Note: the PDK is modified. The flow below ran on ASAP7 with modified .lib files, in which the cells' delays, pin capacitances and power were randomly rescaled. The results are therefore not those of the original ASAP7. The other PDK files (.lef, .gds, wire RC) are unchanged.

File: src/rtl/mmio_periph_hub.sv
// mmio_periph_hub: CPU-mapped hub for switches, debounced buttons with sticky events, LED/segment registers and LED blink.
module mmio_periph_hub #(
  parameter int NBTN       = 5,
  parameter int SW_W       = 24,
  parameter int LED_W      = 24,
  parameter int SEG_W      = 24,
  parameter int DEB_CYCLES = 200000,
  parameter int BLINK_INIT = 10000000
) (
  input  logic              clock,
  input  logic              reset,
  input  logic [4:0]        io_addr,
  input  logic              io_read,
  input  logic              io_write,
  input  logic [31:0]       io_wdata,
  output logic [31:0]       io_rdata,
  input  logic [SW_W-1:0]   switch_in,
  input  logic [NBTN-1:0]   button_in,
  output logic [LED_W-1:0]  led_out,
  output logic [SEG_W-1:0]  seg_data,
  output logic [NBTN-1:0]   btn_level
);
  localparam int DW = $clog2(DEB_CYCLES);
  localparam logic [DW-1:0] DEB_MAX = DW'(DEB_CYCLES - 1);
  logic [SW_W-1:0] sw_s1, sw_s2;
  logic [NBTN-1:0] bt_s1, bt_s2, lvl_nxt, evt, evt_clr;
  logic [DW-1:0] cnt [NBTN];
  logic [LED_W-1:0] led, mask;
  logic [SEG_W-1:0] seg;
  logic [31:0] per, bcnt;
  logic phase;
  logic [2:0] a;
  logic unused_ok;
  assign a = io_addr[4:2];
  assign unused_ok = ^{io_addr[1:0], io_wdata};
  assign led_out = led & ~(mask & {LED_W{phase}});
  assign seg_data = seg;
  always_comb begin
    lvl_nxt = btn_level;
    for (int i = 0; i < NBTN; i++)
      lvl_nxt[i] = (bt_s2[i] != btn_level[i] && cnt[i] == DEB_MAX) ? bt_s2[i] : btn_level[i];
    evt_clr = ((io_read && a == 3'd2) ? evt : '0) | ((io_write && a == 3'd3) ? io_wdata[NBTN-1:0] : '0);
  end
  always_comb begin
    io_rdata = '0;
    case (a)
      3'd0: io_rdata[SW_W-1:0] = sw_s2;
      3'd1: io_rdata[NBTN-1:0] = btn_level;
      3'd2: io_rdata[NBTN-1:0] = evt;
      3'd4: io_rdata[LED_W-1:0] = led;
      3'd5: io_rdata[SEG_W-1:0] = seg;
      3'd6: io_rdata = per;
      3'd7: io_rdata[LED_W-1:0] = mask;
      default: io_rdata = '0;
    endcase
  end
  always_ff @(posedge clock) begin
    if (reset) begin
      sw_s1 <= '0;
      sw_s2 <= '0;
      bt_s1 <= '0;
      bt_s2 <= '0;
      btn_level <= '0;
      evt <= '0;
      led <= '0;
      seg <= '0;
      mask <= '0;
      per <= 32'(BLINK_INIT);
      bcnt <= '0;
      phase <= 1'b0;
      for (int i = 0; i < NBTN; i++) cnt[i] <= '0;
    end else begin
      sw_s1 <= switch_in;
      sw_s2 <= sw_s1;
      bt_s1 <= button_in;
      bt_s2 <= bt_s1;
      btn_level <= lvl_nxt;
      for (int i = 0; i < NBTN; i++)
        cnt[i] <= (bt_s2[i] != btn_level[i] && cnt[i] != DEB_MAX) ? cnt[i] + DW'(1) : '0;
      // a new rising edge outranks a same-cycle clear
      evt <= (evt & ~evt_clr) | (lvl_nxt & ~btn_level);
      if (io_write && a == 3'd4) led <= io_wdata[LED_W-1:0];
      if (io_write && a == 3'd5) seg <= io_wdata[SEG_W-1:0];
      if (io_write && a == 3'd6) per <= io_wdata;
      if (io_write && a == 3'd7) mask <= io_wdata[LED_W-1:0];
      if ((io_write && a == 3'd6) || per == '0) begin
        bcnt <= '0;
        phase <= 1'b0;
      end else if (bcnt == per - 32'd1) begin
        bcnt <= '0;
        phase <= ~phase;
      end else begin
        bcnt <= bcnt + 32'd1;
      end
    end
  end
endmodule

File: config.mk
export PLATFORM = asap7
export DESIGN_NAME = mmio_periph_hub
export DESIGN_NICKNAME = d
export VERILOG_FILES = /design/src/rtl/mmio_periph_hub.sv
export SDC_FILE = /design/constraint.sdc
export NUM_CORES = 1
export LEC_CHECK = 0
export BC_NLDM_LIB_FILES = /design/modified/asap7sc7p5t_AO_RVT_FF_nldm_211120.lib /design/modified/asap7sc7p5t_INVBUF_RVT_FF_nldm_220122.lib /design/modified/asap7sc7p5t_OA_RVT_FF_nldm_211120.lib /design/modified/asap7sc7p5t_SIMPLE_RVT_FF_nldm_211120.lib /design/modified/asap7sc7p5t_SEQ_RVT_FF_nldm_220123.lib
export BUFFER_PORTS_ARGS = -buffer_cell BUFx2_ASAP7_75t_R
export CORE_ASPECT_RATIO = 1.1
export CORE_MARGIN = 1
export CORE_UTILIZATION = 60
export CORNER = BC
export CTS_BUF_LIST = BUFx8_ASAP7_75t_R
export DETAILED_ROUTE_END_ITERATION = 8
export GPL_TIMING_DRIVEN = 0
export HOLD_SLACK_MARGIN = 12.0
export PLACE_DENSITY = 0.86
export SYNTH_ARGS = -nofsm -noshare
export SYNTH_HDL_FRONTEND = slang
export SYNTH_SLANG_ARGS = --single-unit
File: constraint.sdc
# times in ps, capacitances in fF
create_clock -name clock -period 960 [get_ports clock]
set_clock_uncertainty 15 [all_clocks]
set_input_delay 144 -clock clock [delete_from_list [all_inputs] [get_ports clock]]
set_output_delay 144 -clock clock [all_outputs]
set_load 10 [all_outputs]
File: asap7_excerpts/config.mk
# From asap7/config.mk (excerpt)
# The design's config.mk overrides what is set with ?=.
export DONT_USE_CELLS          = *x1p*_ASAP7* *xp*_ASAP7*
export DONT_USE_CELLS          += SDF* ICG*
export MIN_ROUTING_LAYER       ?= M2
export MIN_CLK_ROUTING_LAYER   ?= M4
export MAX_ROUTING_LAYER       ?= M7
File: asap7_excerpts/tech.lef
# From asap7/lef/asap7_tech_1x_201209.lef (excerpt)
LAYER M1
  TYPE ROUTING ;
  DIRECTION VERTICAL ;
  PITCH 0.036 ;
  WIDTH 0.018 ;
END M1
LAYER M2
  TYPE ROUTING ;
  DIRECTION HORIZONTAL ;
  WIDTH 0.018 ;
  PITCH 0.045 0.036 ;
END M2
LAYER M3
  TYPE ROUTING ;
  DIRECTION VERTICAL ;
  PITCH 0.036 ;
  WIDTH 0.018 ;
END M3
LAYER M4
  TYPE ROUTING ;
  DIRECTION HORIZONTAL ;
  PITCH 0.048 ;
  WIDTH 0.024 ;
END M4
LAYER M5
  TYPE ROUTING ;
  DIRECTION VERTICAL ;
  PITCH 0.048 ;
  WIDTH 0.024 ;
END M5
LAYER M6
  TYPE ROUTING ;
  DIRECTION HORIZONTAL ;
  PITCH 0.064 ;
  WIDTH 0.032 ;
END M6
LAYER M7
  TYPE ROUTING ;
  DIRECTION VERTICAL ;
  PITCH 0.064 ;
  WIDTH 0.032 ;
  TYPE ROUTING ;
  DIRECTION VERTICAL ;
END M7
# From asap7/lef/asap7sc7p5t_28_R_1x_220121a.lef (excerpt)
SITE asap7sc7p5t
  CLASS CORE ;
  SIZE 0.054 BY 0.270 ;
END asap7sc7p5t
File: asap7_excerpts/setRC.tcl
# From asap7/setRC.tcl (excerpt)
# kohm/um and fF/um, for estimates until the routed wires are extracted.
set_layer_rc -layer M2 -resistance 4.62311E-02 -capacitance 1.84542E-01
set_layer_rc -layer M3 -resistance 3.63251E-02 -capacitance 1.53955E-01
set_layer_rc -layer M4 -resistance 2.03083E-02 -capacitance 1.89434E-01
set_layer_rc -layer M5 -resistance 1.93005E-02 -capacitance 1.71593E-01
set_layer_rc -layer M6 -resistance 1.18619E-02 -capacitance 1.76146E-01
set_layer_rc -layer M7 -resistance 1.25311E-02 -capacitance 1.47030E-01
set_wire_rc -signal -resistance 3.23151E-02 -capacitance 1.73323E-01
set_wire_rc -clock -resistance 5.13971E-02 -capacitance 1.44549E-01
File: asap7_excerpts/modified/cells.lib
/* Modified .lib (not the original ASAP7 values) */
/* An excerpt, not the whole library; the values are the modified ones that the flow read. Cells:
   for some kinds of gate, the type with the most instances after synthesis of the first run. It
   also covers part of the worst setup path after synthesis of the first run. Delay tables are given
   for some arcs of that path, cut to the rows and columns near its slews and loads. Where several
   tables fit an arc's edges, the slowest sets its delay; tables that set no delay on this path are
   left out. Further tables are examples, with their first few index points only. Units and nominal
   conditions, the same in each file, are given once. Other cells, attributes and tables are
   omitted. */
/* /design/modified/asap7sc7p5t_AO_RVT_FF_nldm_211120.lib (modified) */
library (asap7sc7p5t_AO_RVT_FF_nldm_211120) {
  delay_model : table_lookup;
  capacitive_load_unit (1,ff);
  leakage_power_unit : "1pW";
  time_unit : "1ps";
  voltage_unit : "1V";
  input_threshold_pct_fall : 50;
  input_threshold_pct_rise : 50;
  nom_voltage : 0.77;
  output_threshold_pct_fall : 50;
  output_threshold_pct_rise : 50;
  slew_lower_threshold_pct_fall : 10;
  slew_lower_threshold_pct_rise : 10;
  slew_upper_threshold_pct_fall : 90;
  slew_upper_threshold_pct_rise : 90;
  lu_table_template (delay_template_7x7_x1) {
    variable_1 : input_net_transition;
    variable_2 : total_output_net_capacitance;
  }
  cell (AO21x1_ASAP7_75t_R) {
    area : 0.08748;
    leakage_power () {
      value : 82.8353;
    }
    pin (Y) {
      direction : output;
      function : "(A1 * A2) + (B)";
    }
    pin (A1) {
      direction : input;
      capacitance : 0.564207;
    }
    pin (A2) {
      direction : input;
      capacitance : 0.577097;
    }
    pin (B) {
      direction : input;
      capacitance : 0.577361;
    }
  }
  cell (AO221x1_ASAP7_75t_R) {
    area : 0.1458;
    pin (Y) {
      direction : output;
      function : "(A1 * A2) + (B1 * B2) + (C)";
      timing () {
        related_pin : "C";
        timing_sense : positive_unate;
        timing_type : combinational;
        when : "(A1 * !A2 * B1 * !B2)";
        cell_fall (delay_template_7x7_x1) {
          index_1 ("10, 20, 40");
          index_2 ("5.76, 11.52");
          values ( \
            "42.8892, 59.0419", \
            "45.5662, 61.7204", \
            "50.3255, 66.4854" \
          );
        }
      }
    }
    pin (A1) {
      direction : input;
      capacitance : 0.477202;
    }
    pin (A2) {
      direction : input;
      capacitance : 0.446093;
    }
    pin (B1) {
      direction : input;
      capacitance : 0.519096;
    }
    pin (B2) {
      direction : input;
      capacitance : 0.489203;
    }
    pin (C) {
      direction : input;
      capacitance : 0.486315;
    }
  }
  cell (AO32x1_ASAP7_75t_R) {
    area : 0.11664;
    pin (Y) {
      direction : output;
      function : "(A1 * A2 * A3) + (B1 * B2)";
      timing () {
        related_pin : "B1";
        timing_sense : positive_unate;
        timing_type : combinational;
        when : "(A1 * A2 * !A3 * B2)";
        cell_fall (delay_template_7x7_x1) {
          index_1 ("20, 40, 80");
          index_2 ("0.72, 1.44, 2.88");
          values ( \
            "29.298, 32.2001, 37.0423", \
            "35.9751, 38.8745, 43.6529", \
            "44.944, 48.0441, 53.0753" \
          );
        }
      }
    }
    pin (A1) {
      direction : input;
      capacitance : 0.505899;
    }
    pin (A2) {
      direction : input;
      capacitance : 0.427461;
    }
    pin (A3) {
      direction : input;
      capacitance : 0.470878;
    }
    pin (B1) {
      direction : input;
      capacitance : 0.442177;
    }
    pin (B2) {
      direction : input;
      capacitance : 0.403211;
    }
  }
}
/* /design/modified/asap7sc7p5t_INVBUF_RVT_FF_nldm_220122.lib (modified) */
library (asap7sc7p5t_INVBUF_RVT_FF_nldm_211120) {
  lu_table_template (delay_template_7x7_x1) {
    variable_1 : input_net_transition;
    variable_2 : total_output_net_capacitance;
  }
  power_lut_template (power_template_7x7_x1) {
    variable_1 : input_transition_time;
    variable_2 : total_output_net_capacitance;
  }
  cell (BUFx2_ASAP7_75t_R) {
    area : 0.0729;
    leakage_power () {
      value : 116.551;
    }
    pin (Y) {
      direction : output;
      function : "A";
      timing () {
        related_pin : "A";
        timing_sense : positive_unate;
        timing_type : combinational;
        cell_fall (delay_template_7x7_x1) {
          index_1 ("5, 10, 20, 40, 80");
          index_2 ("2.88, 5.76, 11.52");
          values ( \
            "20.7553, 25.8299, 35.0628", \
            "22.936, 27.9716, 37.2017", \
            "27.1046, 32.1438, 41.3178", \
            "33.6002, 38.8113, 48.1057", \
            "42.6503, 48.0049, 57.5567" \
          );
        }
      }
      internal_power () {
        related_pin : "A";
        rise_power (power_template_7x7_x1) {
          index_1 ("5, 10, 20");
          index_2 ("1.44, 2.88, 5.76");
          values ( \
            "0.19827, 0.207318, 0.216922", \
            "0.192335, 0.200214, 0.209356", \
            "0.187297, 0.192801, 0.197698" \
          );
        }
      }
    }
    pin (A) {
      direction : input;
      capacitance : 0.640517;
    }
  }
  cell (INVx1_ASAP7_75t_R) {
    area : 0.04374;
    leakage_power () {
      value : 57.7307;
    }
    pin (Y) {
      direction : output;
      function : "!A";
      timing () {
        related_pin : "A";
        timing_sense : negative_unate;
        timing_type : combinational;
        cell_fall (delay_template_7x7_x1) {
          index_1 ("40, 80");
          index_2 ("1.44, 2.88");
          values ( \
            "11.9754, 17.1988", \
            "15.203, 22.0993" \
          );
        }
      }
    }
    pin (A) {
      direction : input;
      capacitance : 0.752088;
    }
  }
}
/* /design/modified/asap7sc7p5t_OA_RVT_FF_nldm_211120.lib (modified) */
library (asap7sc7p5t_OA_RVT_FF_nldm_211120) {
  lu_table_template (delay_template_7x7_x1) {
    variable_1 : input_net_transition;
    variable_2 : total_output_net_capacitance;
  }
  power_lut_template (power_template_7x7_x1) {
    variable_1 : input_transition_time;
    variable_2 : total_output_net_capacitance;
  }
  cell (OA211x2_ASAP7_75t_R) {
    area : 0.11664;
    leakage_power () {
      value : 103.278;
    }
    pin (Y) {
      direction : output;
      function : "(A1 * B * C) + (A2 * B * C)";
      timing () {
        related_pin : "A1";
        timing_sense : positive_unate;
        timing_type : combinational;
        cell_rise (delay_template_7x7_x1) {
          index_1 ("5, 10");
          index_2 ("1.44, 2.88, 5.76");
          values ( \
            "24.9731, 28.6941, 34.8398", \
            "26.8045, 30.4021, 36.5773" \
          );
        }
      }
      internal_power () {
        related_pin : "C";
        when : "(!A1 * A2 * B)";
        rise_power (power_template_7x7_x1) {
          index_1 ("5, 10, 20");
          index_2 ("1.44, 2.88");
          values ( \
            "0.147541, 0.151398", \
            "0.146173, 0.1499", \
            "0.144475, 0.147623" \
          );
        }
      }
    }
    pin (A1) {
      direction : input;
      capacitance : 0.465403;
    }
    pin (A2) {
      direction : input;
      capacitance : 0.49056;
    }
    pin (B) {
      direction : input;
      capacitance : 0.375835;
    }
    pin (C) {
      direction : input;
      capacitance : 0.384644;
    }
  }
}
/* /design/modified/asap7sc7p5t_SIMPLE_RVT_FF_nldm_211120.lib (modified) */
library (asap7sc7p5t_SIMPLE_RVT_FF_nldm_250407) {
  lu_table_template (delay_template_7x7) {
    variable_1 : input_net_transition;
    variable_2 : total_output_net_capacitance;
  }
  cell (AND3x1_ASAP7_75t_R) {
    area : 0.08748;
    cell_leakage_power : 58.0341;
    leakage_power () {
      value : 58.0341;
    }
    pin (Y) {
      direction : output;
      function : "(A * B * C)";
      timing () {
        related_pin : "A";
        timing_sense : positive_unate;
        timing_type : combinational;
        cell_rise (delay_template_7x7) {
          index_1 ("5, 10, 20");
          index_2 ("0.72, 1.44, 2.88");
          values ( \
            "22.4482, 26.0966, 32.3264", \
            "24.2378, 27.8659, 34.0861", \
            "27.7852, 31.4324, 37.6722" \
          );
        }
      }
    }
    pin (A) {
      direction : input;
      capacitance : 0.738254;
    }
    pin (B) {
      direction : input;
      capacitance : 0.692065;
    }
    pin (C) {
      direction : input;
      capacitance : 0.729321;
    }
  }
  cell (NAND2x1_ASAP7_75t_R) {
    area : 0.08748;
    cell_leakage_power : 101.502;
    leakage_power () {
      value : 101.502;
    }
    pin (Y) {
      direction : output;
      function : "(!A) + (!B)";
      timing () {
        related_pin : "A";
        timing_sense : negative_unate;
        timing_type : combinational;
        cell_rise (delay_template_7x7) {
          index_1 ("5, 10, 20");
          index_2 ("0.72, 1.44, 2.88");
          values ( \
            "9.30593, 11.7086, 16.3792", \
            "11.2728, 13.6898, 18.3922", \
            "14.7532, 17.6291, 22.5168" \
          );
        }
      }
    }
    pin (A) {
      direction : input;
      capacitance : 0.906343;
    }
    pin (B) {
      direction : input;
      capacitance : 0.907662;
    }
  }
  cell (NOR2x1_ASAP7_75t_R) {
    area : 0.08748;
    cell_leakage_power : 49.5427;
    leakage_power () {
      value : 49.5427;
    }
    pin (Y) {
      direction : output;
      function : "(!A * !B)";
      timing () {
        related_pin : "A";
        timing_sense : negative_unate;
        timing_type : combinational;
        cell_rise (delay_template_7x7) {
          index_1 ("5, 10, 20");
          index_2 ("0.72, 1.44");
          values ( \
            "6.58985, 8.42458", \
            "7.77353, 9.66682", \
            "9.29849, 11.5558" \
          );
        }
      }
    }
    pin (A) {
      direction : input;
      capacitance : 1.07855;
    }
    pin (B) {
      direction : input;
      capacitance : 1.09315;
    }
  }
  cell (OR3x1_ASAP7_75t_R) {
    area : 0.08748;
    cell_leakage_power : 88.0961;
    leakage_power () {
      value : 88.0961;
    }
    pin (Y) {
      direction : output;
      function : "(A) + (B) + (C)";
      timing () {
        related_pin : "C";
        timing_sense : positive_unate;
        timing_type : combinational;
        cell_rise (delay_template_7x7) {
          index_1 ("40, 80");
          index_2 ("5.76, 11.52, 23.04");
          values ( \
            "45.8251, 67.839, 111.602", \
            "51.4058, 73.4551, 117.373" \
          );
        }
      }
    }
    pin (A) {
      direction : input;
      capacitance : 0.817119;
    }
    pin (B) {
      direction : input;
      capacitance : 0.766484;
    }
    pin (C) {
      direction : input;
      capacitance : 0.807835;
    }
  }
  cell (XOR2x2_ASAP7_75t_R) {
    area : 0.16038;
    cell_leakage_power : 141.948;
    leakage_power () {
      value : 141.948;
    }
    pin (Y) {
      direction : output;
      function : "(A * !B) + (!A * B)";
      timing () {
        related_pin : "A";
        timing_sense : non_unate;
        timing_type : combinational;
        cell_rise (delay_template_7x7) {
          index_1 ("5, 10");
          index_2 ("1.44, 2.88");
          values ( \
            "37.084, 41.2344", \
            "39.4396, 43.5966" \
          );
        }
      }
    }
    pin (A) {
      direction : input;
      capacitance : 1.05558;
    }
    pin (B) {
      direction : input;
      capacitance : 1.14664;
    }
  }
}
/* /design/modified/asap7sc7p5t_SEQ_RVT_FF_nldm_220123.lib (modified) */
library (asap7sc7p5t_SEQ_RVT_FF_nldm_220123) {
  lu_table_template (delay_template_7x7) {
    variable_1 : input_net_transition;
    variable_2 : total_output_net_capacitance;
  }
  power_lut_template (passive_power_template_7x1) {
    variable_1 : input_transition_time;
  }
  cell (DFFHQNx1_ASAP7_75t_R) {
    area : 0.2916;
    leakage_power () {
      value : 197.414;
    }
    pin (QN) {
      direction : output;
      function : "IQN";
      timing () {
        related_pin : "CLK";
        timing_sense : non_unate;
        timing_type : rising_edge;
        cell_rise (delay_template_7x7) {
          index_1 ("5, 10");
          index_2 ("0.72, 1.44");
          values ( \
            "29.3668, 32.265", \
            "30.7352, 33.5988" \
          );
        }
      }
    }
    pin (CLK) {
      direction : input;
      capacitance : 0.433268;
      internal_power () {
        when : "(!D * !QN)";
        fall_power (passive_power_template_7x1) {
          index_1 ("5, 10, 20");
          values ( \
            "0.430663, 0.427187, 0.424093" \
          );
        }
      }
    }
    pin (D) {
      direction : input;
      capacitance : 0.51572;
    }
    ff (IQN,IQNN) {
      clocked_on : "CLK";
      next_state : "!D";
    }
  }
}
# results with the modified .lib
=== Use of the excerpt's cells after synthesis of the first run ===
{| class="wikitable"
|+ Instances and area
! cell !! count !! area of all instances (um2)
|-
| DFFHQNx1 || 295 || 86.022
|-
| BUFx2 || 180 || 13.122
|-
| AND3x1 || 127 || 11.110
|-
| INVx1 || 122 || 5.336
|-
| AO21x1 || 119 || 10.410
|-
| NAND2x1 || 113 || 9.885
|-
| OA211x2 || 107 || 12.480
|-
| NOR2x1 || 67 || 5.861
|-
| OR3x1 || 45 || 3.937
|-
| XOR2x2 || 34 || 5.453
|-
| AO221x1 || 23 || 3.353
|-
| AO32x1 || 8 || 0.933
|-
| other types (26) || 352 || 39.643
|-
| all cells || 1592 || 207.546
|}

=== Cell delays on the worst setup path before layout of the first run ===
Ideal clock, no wire load.

* Path type: input to output
* Input arrival: 144.0 ps

{| class="wikitable"
|+ Arc by arc
! cell !! pins !! edges !! input transition (ps) !! fanout !! load capacitance (fF) !! arc delay (ps) !! output arrival (ps)
|-
| BUFx2 || A -> Y || fall -> fall || 0.0 || 8 || 6.13 || 24.3 || 168.3
|-
| INVx1 || A -> Y || fall -> rise || 24.1 || 10 || 6.74 || 25.5 || 193.7
|-
| OR3x1 || C -> Y || rise -> rise || 40.0 || 9 || 6.22 || 47.6 || 241.3
|-
| INVx1 || A -> Y || rise -> fall || 56.5 || 4 || 2.83 || 19.0 || 260.3
|-
| BUFx2 || A -> Y || fall -> fall || 23.9 || 10 || 4.96 || 32.0 || 292.4
|-
| AO32x1 || B1 -> Y || fall -> fall || 20.9 || 1 || 0.49 || 28.7 || 321.0
|-
| AO221x1 || C -> Y || fall -> fall || 10.0 || 1 || 10.00 || 54.8 || 375.8
|}

* Data arrival time: 375.8 ps
* Required time: 801.0 ps
* Setup slack: 425.2 ps

# results with the modified .lib
==> flow_metrics.env, run 1 <==
export IMPL_crit_path_top_delay_cell="OR3x1"
export IMPL_synth_flop_cell="DFFHQNx1"
export IMPL_crit_arrival_ps=429
export IMPL_synthArstFlopShare_pct=0
export IMPL_global_route_wire_length_before_repair_um=7120
export IMPL_drt_pre_antenna_iters=4
export IMPL_netlist_cell_type_count=38
export IMPL_finalHoldViolCount=0
export IMPL_drtIter0Drc=333
export IMPL_fin_crit_sh_pct=61.2
export IMPL_post_cts_setup_buffer_count=0
export IMPL_antenna_left=0
export IMPL_r2r_cells=12
export IMPL_path_delay_family="buffers and inverters"
export IMPL_worst_hold_path_num_cells=1
export IMPL_top_level_ports=155
export IMPL_drc_errors=0
export IMPL_timing_setup_critical_path_class="input pin to primary output"
export IMPL_synth_area_leader_cell="DFFHQNx1"
export IMPL_cpPeakStageDelay_ps=61
export IMPL_number_of_buffers_inserted_during_clock_tree_synthesis=29
export IMPL_netlist_top_cells_count="DFFHQNx1 (295), BUFx2 (180), AND3x1 (127)"
export IMPL_finalCriticalPeriod_ps=588
export IMPL_cap_violations=0
export IMPL_cts_root_to_sink_buffers=3
export IMPL_routed_wirelength_um=4700
export IMPL_setup_violations_final=0
export IMPL_dp_hpwl_um=3600
export IMPL_slew_limit_headroom_pct=72.2
export IMPL_rr_startpoint="per[11]$_SDFFE_PP0P_"
export IMPL_critical_path_max_fanout=10
export IMPL_yosys_warnings=2
export IMPL_start_util_pct=61.3
export IMPL_worst_case_hold_path_end_point="sw_s2[15]$_SDFF_PP0_"
export IMPL_synth_top_cell_area_share_pct=41.4
export IMPL_ir_worst_vdd_uv=1230
export IMPL_grt_remaining_overflow=0
export IMPL_grt_use_total_pct=13.1
export IMPL_hold_path_class="flop to flop"
export IMPL_clockRootBuffer="BUFx8"
export IMPL_viasPerCell=7.85
export IMPL_reg2reg_to="bcnt[19]$_SDFF_PP0_"
export IMPL_num_fill_cells=1659
export IMPL_seq_area_frac_synth_pct=41.4
export IMPL_clk_insertion_delay_late_ps=92
export IMPL_buffer_ports_inserted=150
export IMPL_syn_inst=1592
export IMPL_totalPowerFinal_uw=672
export IMPL_critical_path_end_type="primary output"
export IMPL_critical_path_top_cell_by_count="BUFx2"
export IMPL_synthesis_area_um2=208
export IMPL_post_synth_cell_area_avg_um2=0.130
export IMPL_cp_required_ps=801
export IMPL_antenna_cells=0
export IMPL_regToRegSetupSlack_ps=455
export IMPL_hold_path_startpoint="sw_s1[15]$_SDFF_PP0_"
export IMPL_cp_cell_sequence="BUFx2 -> INVx1 -> OR3x1 -> INVx1 -> BUFx2 -> AO32x1 -> AO221x1 -> BUFx2"
export IMPL_cts_max_level=1
export IMPL_design_final_nets=1848
export IMPL_leading_cell_type_by_number_of_instances_after_synthesis="DFFHQNx1"
export IMPL_netlist_top_cells_area="DFFHQNx1 (41%), BUFx2 (6.3%), OA211x2 (6.0%)"
export IMPL_area_growth_syn_to_layout_pct=10.6
export IMPL_fp_coreArea_um2=339
export IMPL_grt_setup_unrepaired="false"
export IMPL_num_vias=15200
export IMPL_wl_per_cell_um=2.42
export IMPL_grt_max_degree=16
export IMPL_post_cts_resized_instances=0
export IMPL_final_max_slew_viols=0
export IMPL_grt_pass1_vias=14000
export IMPL_cts_tree="done"
export IMPL_fp_row_count=71
export IMPL_run_status="finished clean"
export IMPL_timing_critical_path_from_type="input pin"
export IMPL_die_area_um2=424
export IMPL_synth_net_count=1662
export IMPL_clock_sinks=295
export IMPL_worst_slew_pin_transition_ps=88.9
export IMPL_gpl_final_weighted_congestion=0.610
export IMPL_die_h_um=21.5
export IMPL_clk_transition_reported_paths_ps=17
export IMPL_yosys_register_bits=295
export IMPL_power_density_nw_per_um2=2930
export IMPL_max_freq_mhz=1700
export IMPL_critical_path_n_buffers_inverters=5
export IMPL_layout_drive_gt1_share_pct=41.0
export IMPL_final_setup_tns_ps=0
export IMPL_die_w_um=19.7
export IMPL_p_leak_uw=0.177
## worst reg2reg max path, stage delays in order (launching register included)
cell	delay [ps]
DFFHQNx1	33
BUFx3	27
AND5x1	65
AND4x1	39
BUFx3	30
AND4x1	36
XNOR2x2	44
OR5x1	41
OR5x1	49
BUFx3	31
AND2x4	34
OA211x2	39
BUFx2	19
## cell usage in the layout (no fill, tap or decap), drive strengths merged
| master | netlist | routed |
|---|---|---|
| AND2 | 73 | 73 |
| AND3 | 127 | 127 |
| AND4 | 26 | 26 |
| AND5 | 12 | 12 |
| AO21 | 119 | 119 |
| AO221 | 23 | 23 |
| AO32 | 8 | 8 |
| AOI21 | 8 | 8 |
| AOI211 | 4 | 4 |
| BUF | 186 | 370 |
| DFFHQN | 295 | 295 |
| INV | 122 | 146 |
| NAND2 | 113 | 113 |
| NAND3 | 7 | 7 |
| NOR2 | 67 | 67 |
| NOR3 | 5 | 5 |
| OA21 | 36 | 36 |
| OA211 | 107 | 107 |
| OA22 | 4 | 4 |
| OA222 | 3 | 3 |
| OA31 | 1 | 1 |
| OA33 | 2 | 2 |
| OAI21 | 30 | 30 |
| OAI22 | 16 | 16 |
| OR2 | 43 | 43 |
| OR3 | 51 | 51 |
| OR4 | 24 | 24 |
| OR5 | 13 | 13 |
| XNOR2 | 33 | 33 |
| XOR2 | 34 | 34 |
## state kept, by name, summed over array words and instances (netlist names)
name,cells
cnt,90
sw_s2,24
sw_s1,24
bcnt,32
per,32
bt_s2,5
bt_s1,5
seg_data,24
mask,24
btn_level,5
phase,1
evt,5
led,24
## cell type report
class                           count  area, µm²  area share [%]
Sequential cell                   295       86.0            37.5
Multi-Input combinational cell    989        103            44.7
Inverter                          122       5.34            2.32
Buffer                            186       13.7            5.96
Timing Repair Buffer              155       11.3            4.92
Tap cell                          142       4.14            1.80
Clock buffer                       29       5.07            2.21
Clock inverter                     24       1.47           0.642
## stage by stage
step                      utilization, %  area (µm²)  hold WS [ps]  setup WS (ps)  cells
final                               67.8         230          10.9            372   1942
after CTS                           67.8         230          12.4            379   1942
after global routing                67.8         230          12.5            367   1942
after detailed placement            65.8         223          13.8            382   1884
after global placement              65.8         223          13.7            381   1884
after floorplan                        -         208          13.6            425   1592
## cell families after synthesis
kind of cell    Yosys count  share of synthesized area, %
flops                   295                          41.4
xor+xnor                 67                          5.18
buf+inv                 308                          9.16
simple gates            561                          25.0
compound gates          361                          19.2
## worst max-delay path by stage
| stage | slack, ps | from | cells after the start | endpoint |
|---|---|---|---|---|
| 2_1_floorplan | 425 | io_addr[4] | 7 | io_rdata[16] |
| 3_3_place_gp | 381 | io_addr[4] | 8 | io_rdata[8] |
| 3_5_place_dp | 382 | io_addr[4] | 8 | io_rdata[8] |
| 4_1_cts | 379 | io_addr[4] | 8 | io_rdata[8] |
| 5_1_grt | 367 | io_addr[4] | 8 | io_rdata[8] |
| 6_report | 372 | io_addr[4] | 8 | io_rdata[8] |
## routing by layer
metal | track usage (%) | routed length, µm
M4 | 3.33 | 598
M3 | 28.7 | 2390
M2 | 27.9 | 1520
M5 | 3.31 | 194
M7 | 0 | 0
M6 | 0 | 0
## what timing repair did
item                                    in CTS  in global routing
endpoints found under the hold margin        5                  0
hold buffers                                 5                  0
endpoints found under the setup margin       0                  0
## where the power goes
| group | internal, µW | switching [µW] | leakage (µW) |
|---|---|---|---|
| Clock | 128 | 157 | 0.00744 |
| Combinational | 38.7 | 60.9 | 0.106 |
| Sequential | 279 | 8.24 | 0.0629 |
| Total | 446 | 226 | 0.177 |
Power figures use the tool's default switching activity.
==> run 2, diff against run 1 <==
==> constraint.sdc (replaced) <==
# times in ps, capacitances in fF
create_clock -name clock -period 575 [get_ports clock]
set_clock_uncertainty 15 [all_clocks]
set_input_delay 86.25 -clock clock [delete_from_list [all_inputs] [get_ports clock]]
set_output_delay 86.25 -clock clock [all_outputs]
set_load 10 [all_outputs]
# results with the modified .lib
==> run 2 against run 1 <==
Critical path type is now flop to flop. Largest power group unchanged. Register-to-register slack got worse by 390 ps. Power up 68%. Die area stayed put. Critical endpoint is now bcnt[7]$_SDFF_PP0_. Count of clock-buffer cells in the layout did not move.
==> flow_metrics.env, run 2 (same netlist as run 1, synthesis figures left out) <==
export IMPL_routed_top_layer="M5"
export IMPL_cp_required_ps=646
export IMPL_layoutNonFillerInstCount=1972
export IMPL_buffer_ports_inserted=150
export IMPL_die_w_um=19.7
export IMPL_drc_errors=0
export IMPL_regToRegSetupSlack_ps=70
export IMPL_preCtsSetupSlack_ps=74.7
export IMPL_power_density_nw_per_um2=4870
export IMPL_design_final_nets=1878
export IMPL_area_growth_syn_to_layout_pct=11.6
export IMPL_fin_ws_ps=69.8
export IMPL_finalHoldViolCount=0
export IMPL_r2r_cells=12
export IMPL_clock_sinks=295
export IMPL_rr_startpoint="per[11]$_SDFFE_PP0P_"
export IMPL_m4WireLength_um=604
export IMPL_m2_length_um=1520
export IMPL_slew_limit_headroom_pct=72.3
export IMPL_grt_setup_unrepaired="false"
export IMPL_worst_case_hold_path_end_point="sw_s2[15]$_SDFF_PP0_"
export IMPL_start_util_pct=61.3
export IMPL_max_freq_mhz=1980
export IMPL_totalPowerFinal_uw=1130
export IMPL_critical_path_top_cell_by_count="BUFx3"
export IMPL_cpPeakStageDelay_ps=64
export IMPL_holdWs_ps=11.0
export IMPL_drt_pre_antenna_iters=5
export IMPL_worst_slew_pin_transition_ps=88.7
export IMPL_fp_coreArea_um2=339
export IMPL_die_h_um=21.5
export IMPL_cp_cell_sequence="BUFx3 -> AND5x1 -> AND4x1 -> BUFx3 -> AND4x1 -> XNOR2x2 -> OR5x1 -> OR5x1 -> BUFx3 -> AND2x4 -> BUFx3 -> AND3x1"
export IMPL_setup_violations_final=0
export IMPL_clockRootBuffer="BUFx8"
export IMPL_wl_per_cell_um=2.41
export IMPL_worst_hold_path_num_cells=1
export IMPL_largest_reg_flops=90
export IMPL_grt_pass1_vias=14200
export IMPL_final_setup_tns_ps=0
export IMPL_critical_path_max_fanout=10
export IMPL_fin_crit_sh_pct=87.9
export IMPL_clk_transition_reported_paths_ps=18
export IMPL_drtIter0Drc=396
export IMPL_number_of_buffers_inserted_during_clock_tree_synthesis=29
export IMPL_timing_critical_path_from_type="flop"
export IMPL_multi_input_comb_area_um2=103
export IMPL_most_common_layout_cells="BUFx2 (365), DFFHQNx1 (295), AND3x1 (127), INVx1 (125), AO21x1 (119)"
export IMPL_num_vias=15300
export IMPL_run_status="finished clean"
export IMPL_antenna_cells=0
export IMPL_ff_latch_area_um2=86.0
export IMPL_p_leak_uw=0.178
export IMPL_grt_use_total_pct=13.2
export IMPL_antenna_left=0
export IMPL_m3_wirelength_um=2440
export IMPL_critical_path_n_buffers_inverters=4
export IMPL_crit_arrival_ps=576
export IMPL_ir_worst_vdd_uv=2060
export IMPL_final_max_slew_viols=0
export IMPL_fp_row_count=71
export IMPL_critical_path_end_type="flop"
export IMPL_layout_drive_gt1_share_pct=42.0
export IMPL_grt_max_degree=16
export IMPL_largestRegisters="cnt x90, bcnt x32, per x32"
export IMPL_cts_tree="done"
export IMPL_num_fill_cells=1632
export IMPL_global_route_wire_length_before_repair_um=7180
export IMPL_crit_path_top_delay_cell="AND5x1"
export IMPL_gpl_final_weighted_congestion=0.610
export IMPL_cts_root_to_sink_buffers=3
export IMPL_path_delay_family="simple AND/OR/NAND/NOR gates"
export IMPL_viasPerCell=7.76
export IMPL_clk_insertion_delay_late_ps=93
export IMPL_reg2reg_to="bcnt[7]$_SDFF_PP0_"
export IMPL_top_level_ports=155
export IMPL_hold_path_class="flop to flop"
export IMPL_dp_hpwl_um=3600
export IMPL_grt_remaining_overflow=0
export IMPL_hold_path_startpoint="sw_s1[15]$_SDFF_PP0_"
export IMPL_finalCriticalPeriod_ps=505
export IMPL_cap_violations=0
export IMPL_largest_register="cnt"
export IMPL_number_of_instances_in_the_placed_design=1884
export IMPL_timing_setup_critical_path_class="flop to flop"
export IMPL_layout_commonest_cell="BUFx2"
export IMPL_die_area_um2=424
export IMPL_routed_wirelength_um=4750
export IMPL_cts_max_level=1
## run 2: cell types whose count changed in the layout (fill, tap and decap cells not counted)
cell   change
BUFx2     +30
## run 2: routing by layer
metal  track usage (%)  vias to the layer above
M1                   -                     5855
M2                28.1                     8056
M3                29.1                     1199
M4                3.32                      193
M5                3.19                        0
M6                   0                        0
M7                   0                        -
## run 2: area by class of cell
type,count,share of cell area [%]
Buffer,186,5.90
Clock buffer,29,2.19
Clock inverter,24,0.635
Inverter,122,2.30
Multi-Input combinational cell,989,44.2
Sequential cell,295,37.1
Tap cell,142,1.79
Timing Repair Buffer,185,5.82
## run 2: power by group
part | internal, µW | switching, µW
Clock | 214 | 263
Combinational | 67.6 | 103
Sequential | 466 | 13.8
Total | 747 | 380
## run 2: worst reg2reg max path: stages (launching register included)
cell      delay (ps)
DFFHQNx1          33
BUFx3             27
AND5x1            65
AND4x1            38
BUFx3             29
AND4x1            36
XNOR2x2           45
OR5x1             41
OR5x1             49
BUFx3             31
AND2x4            34
BUFx3             33
AND3x1            23
## run 2: repair_timing
action,CTS,global route
setup endpoints to repair,0,0
hold buffers,34,1
hold endpoints to repair,34,1
setup buffers,0,0
resized for setup,0,0
## run 2: how the worst max path moves through the flow
| stage | start | end | slack (ps) | cells after the start |
|---|---|---|---|---|
| floorplan | bcnt[1]$_SDFF_PP0_ | bcnt[31]$_SDFF_PP0_ | 95 | 8 |
| global placement | per[11]$_SDFFE_PP0P_ | bcnt[19]$_SDFF_PP0_ | 78 | 12 |
| detailed placement | per[6]$_SDFFE_PP0P_ | bcnt[10]$_SDFF_PP0_ | 75 | 12 |
| CTS | per[11]$_SDFFE_PP0P_ | bcnt[19]$_SDFF_PP0_ | 76 | 12 |
| global route | per[6]$_SDFFE_PP0P_ | bcnt[19]$_SDFF_PP0_ | 60 | 12 |
| finish | per[11]$_SDFFE_PP0P_ | bcnt[7]$_SDFF_PP0_ | 70 | 12 |
## run 2: through the flow
| stage | area, µm² | utilization [%] |
|---|---|---|
| floorplan | 208 | - |
| global placement | 223 | 65.8 |
| detailed placement | 223 | 65.8 |
| CTS | 232 | 68.4 |
| global route | 232 | 68.5 |
| finish | 232 | 68.5 |
==> run 3, diff against run 2 <==
--- a/config.mk
+++ b/config.mk
@@ -9,13 +9,13 @@
 export BUFFER_PORTS_ARGS = -buffer_cell BUFx2_ASAP7_75t_R
 export CORE_ASPECT_RATIO = 1.1
 export CORE_MARGIN = 1
-export CORE_UTILIZATION = 60
+export CORE_UTILIZATION = 59
 export CORNER = BC
 export CTS_BUF_LIST = BUFx8_ASAP7_75t_R
 export DETAILED_ROUTE_END_ITERATION = 8
 export GPL_TIMING_DRIVEN = 0
 export HOLD_SLACK_MARGIN = 12.0
-export PLACE_DENSITY = 0.86
+export PLACE_DENSITY = 0.85
 export SYNTH_ARGS = -nofsm -noshare
 export SYNTH_HDL_FRONTEND = slang
 export SYNTH_SLANG_ARGS = --single-unit
# results with the modified .lib
==> run 3 against run 2 <==
First-iteration DRC count down 30%. Cell area about the same. Sequential share of layout area about the same. Routed wire length down 0.15%. Non-clock buffer count up 1. Via count up 0.46%. Count of clock-buffer cells in the layout unchanged. Critical path depth unchanged. Combinational power about the same.
==> flow_metrics.env, run 3 (same netlist as run 1, synthesis figures left out) <==
export IMPL_largestRegisters="cnt x90, bcnt x32, per x32"
export IMPL_grt_pass1_vias=14300
export IMPL_cts_tree="done"
export IMPL_routed_wirelength_um=4740
export IMPL_cpPeakStageDelay_ps=50
export IMPL_reg2reg_to="bcnt[19]$_SDFF_PP0_"
export IMPL_drtIter0Drc=279
export IMPL_clockRootBuffer="BUFx8"
export IMPL_die_w_um=19.9
export IMPL_most_common_layout_cells="BUFx2 (366), DFFHQNx1 (295), INVx1 (134), AND3x1 (127), AO21x1 (119)"
export IMPL_cp_cell_sequence="BUFx2 -> AND4x1 -> BUFx3 -> AND4x1 -> XNOR2x2 -> OR5x1 -> OR5x1 -> OR5x1 -> BUFx3 -> AND2x4 -> OA211x2 -> BUFx2"
export IMPL_internal_power_uw=744
export IMPL_layout_commonest_cell="BUFx2"
export IMPL_clock_sinks=295
export IMPL_fp_coreArea_um2=346
export IMPL_setup_violations_final=0
export IMPL_wl_per_cell_um=2.41
export IMPL_finalCriticalPeriod_ps=504
export IMPL_clk_transition_reported_paths_ps=18
export IMPL_post_cts_setup_buffer_count=0
export IMPL_rr_startpoint="per[6]$_SDFFE_PP0P_"
export IMPL_number_of_buffers_inserted_during_clock_tree_synthesis=28
export IMPL_design_final_nets=1878
export IMPL_m4WireLength_um=624
export IMPL_hold_path_class="flop to flop"
export IMPL_run_status="finished clean"
export IMPL_fin_crit_sh_pct=87.6
export IMPL_holdWs_ps=11.4
export IMPL_buffer_ports_inserted=150
export IMPL_grt_use_total_pct=13.1
export IMPL_grt_max_degree=16
export IMPL_cts_root_to_sink_buffers=3
export IMPL_finalHoldViolCount=0
export IMPL_power_switching_fraction_pct=33.1
export IMPL_critical_path_end_type="flop"
export IMPL_max_freq_mhz=1980
export IMPL_start_util_pct=59.9
export IMPL_drc_errors=0
export IMPL_ir_worst_vdd_uv=2400
export IMPL_r2r_cells=12
export IMPL_switchingPower_uw=368
export IMPL_m2_length_um=1530
export IMPL_timing_critical_path_from_type="flop"
export IMPL_die_area_um2=431
export IMPL_timing_setup_critical_path_class="flop to flop"
export IMPL_layout_drive_gt1_share_pct=41.4
export IMPL_antenna_cells=0
export IMPL_viasPerCell=7.80
export IMPL_layout_core_utilization_pct=66.8
export IMPL_worst_hold_path_num_cells=1
export IMPL_top_level_ports=155
export IMPL_power_density_nw_per_um2=4800
export IMPL_num_vias=15400
export IMPL_grt_setup_unrepaired="false"
export IMPL_crit_arrival_ps=575
export IMPL_cp_required_ps=646
export IMPL_gpl_final_weighted_congestion=0.616
export IMPL_fp_row_count=72
export IMPL_p_leak_uw=0.178
export IMPL_largest_register="cnt"
export IMPL_comb_pwr_share_pct=15.4
export IMPL_crit_path_top_delay_cell="OR5x1"
export IMPL_clk_insertion_delay_late_ps=91
export IMPL_final_max_slew_viols=0
export IMPL_cap_violations=0
export IMPL_worst_case_hold_path_end_point="bt_s2[1]$_SDFF_PP0_"
export IMPL_largest_reg_flops=90
export IMPL_critical_path_top_cell_by_count="OR5x1"
export IMPL_m3_wirelength_um=2410
export IMPL_final_setup_tns_ps=0
export IMPL_cts_max_level=1
export IMPL_dp_hpwl_um=3600
export IMPL_slew_limit_headroom_pct=73.8
export IMPL_antenna_left=0
export IMPL_grt_remaining_overflow=0
export IMPL_area_growth_syn_to_layout_pct=11.5
export IMPL_pwr_share_clk_pct=41.5
export IMPL_worst_slew_pin_transition_ps=83.9
export IMPL_power_sequential_fraction_pct=43.2
export IMPL_hold_path_startpoint="bt_s1[1]$_SDFF_PP0_"
export IMPL_die_h_um=21.7
export IMPL_regToRegSetupSlack_ps=71
export IMPL_critical_path_max_fanout=10
export IMPL_drt_pre_antenna_iters=5
export IMPL_global_route_wire_length_before_repair_um=7300
-- run 3: changes by cell type in the layout (fill, tap and decap cells not counted) --
| cell | before | now |
|---|---|---|
| INVx5 | 1 | 0 |
| INVx4 | 0 | 2 |
| INVx3 | 5 | 1 |
| BUFx2 | 365 | 366 |
| INVx2 | 15 | 6 |
| INVx1 | 125 | 134 |
-- run 3: layout make-up --
| type | instances | area (µm²) |
|---|---|---|
| Clock inverter | 21 | 1.12 |
| Timing Repair Buffer | 186 | 13.6 |
| Multi-Input combinational cell | 989 | 103 |
| Buffer | 186 | 13.7 |
| Fill cell | 1689 | 115 |
| Clock buffer | 29 | 5.07 |
| Tap cell | 144 | 4.20 |
| Sequential cell | 295 | 86.0 |
| Inverter | 122 | 5.34 |
-- run 3: what timing repair did --
item / CTS / global route
resized for setup: 0 / 0
hold buffers: 35 / 1
endpoints found under the hold margin: 35 / 1
-- run 3: worst max path at each step --
| stage | from | end | slack, ps | depth (start not counted) |
|---|---|---|---|---|
| 2_1_floorplan | bcnt[1]$_SDFF_PP0_ | bcnt[31]$_SDFF_PP0_ | 95 | 8 |
| 3_3_place_gp | per[11]$_SDFFE_PP0P_ | bcnt[19]$_SDFF_PP0_ | 78 | 12 |
| 3_5_place_dp | per[11]$_SDFFE_PP0P_ | bcnt[19]$_SDFF_PP0_ | 74 | 12 |
| 4_1_cts | per[6]$_SDFFE_PP0P_ | bcnt[19]$_SDFF_PP0_ | 74 | 12 |
| 5_1_grt | per[6]$_SDFFE_PP0P_ | bcnt[19]$_SDFF_PP0_ | 61 | 12 |
| 6_report | per[6]$_SDFFE_PP0P_ | bcnt[19]$_SDFF_PP0_ | 71 | 12 |
-- run 3: power groups by stage --
| stage | Sequential (µW) | Combinational, µW | Clock (µW) |
|---|---|---|---|
| after floorplan | 494 | 126 | 0 |
| after global placement | 496 | 162 | 0 |
| after detailed placement | 496 | 164 | 0 |
| after CTS | 480 | 169 | 461 |
| after global routing | 480 | 176 | 483 |
| final | 480 | 171 | 461 |
-- run 3: metal layers --
| metal | track usage, % | vias to the layer above | share of wire (%) |
|---|---|---|---|
| M1 | - | 5853 | - |
| M6 | 0 | 0 | 0 |
| M7 | 0 | - | 0 |
| M3 | 28.2 | 1170 | 51 |
| M5 | 3.27 | 2 | 3.7 |
| M2 | 28.5 | 8161 | 32 |
| M4 | 3.66 | 188 | 13 |
-- run 3: through the flow --
stage               setup WS (ps)  std cells  power [µW]  area (µm²)
floorplan                    95.4       1592         620         208
CTS                          74.1       1971        1110         231
detailed placement           74.1       1886         660         223
global route                 61.0       1972        1140         232
global placement             78.3       1886         658         223
finish                       71.1       1972        1110         232
-- run 3: critical path, delay by kind of cell, from the launching register on --
family	cells	cell delay [ps]
simple gates	6	255
buf+inv	4	113
xor+xnor	1	41
compound gates	1	40
flops	1	32
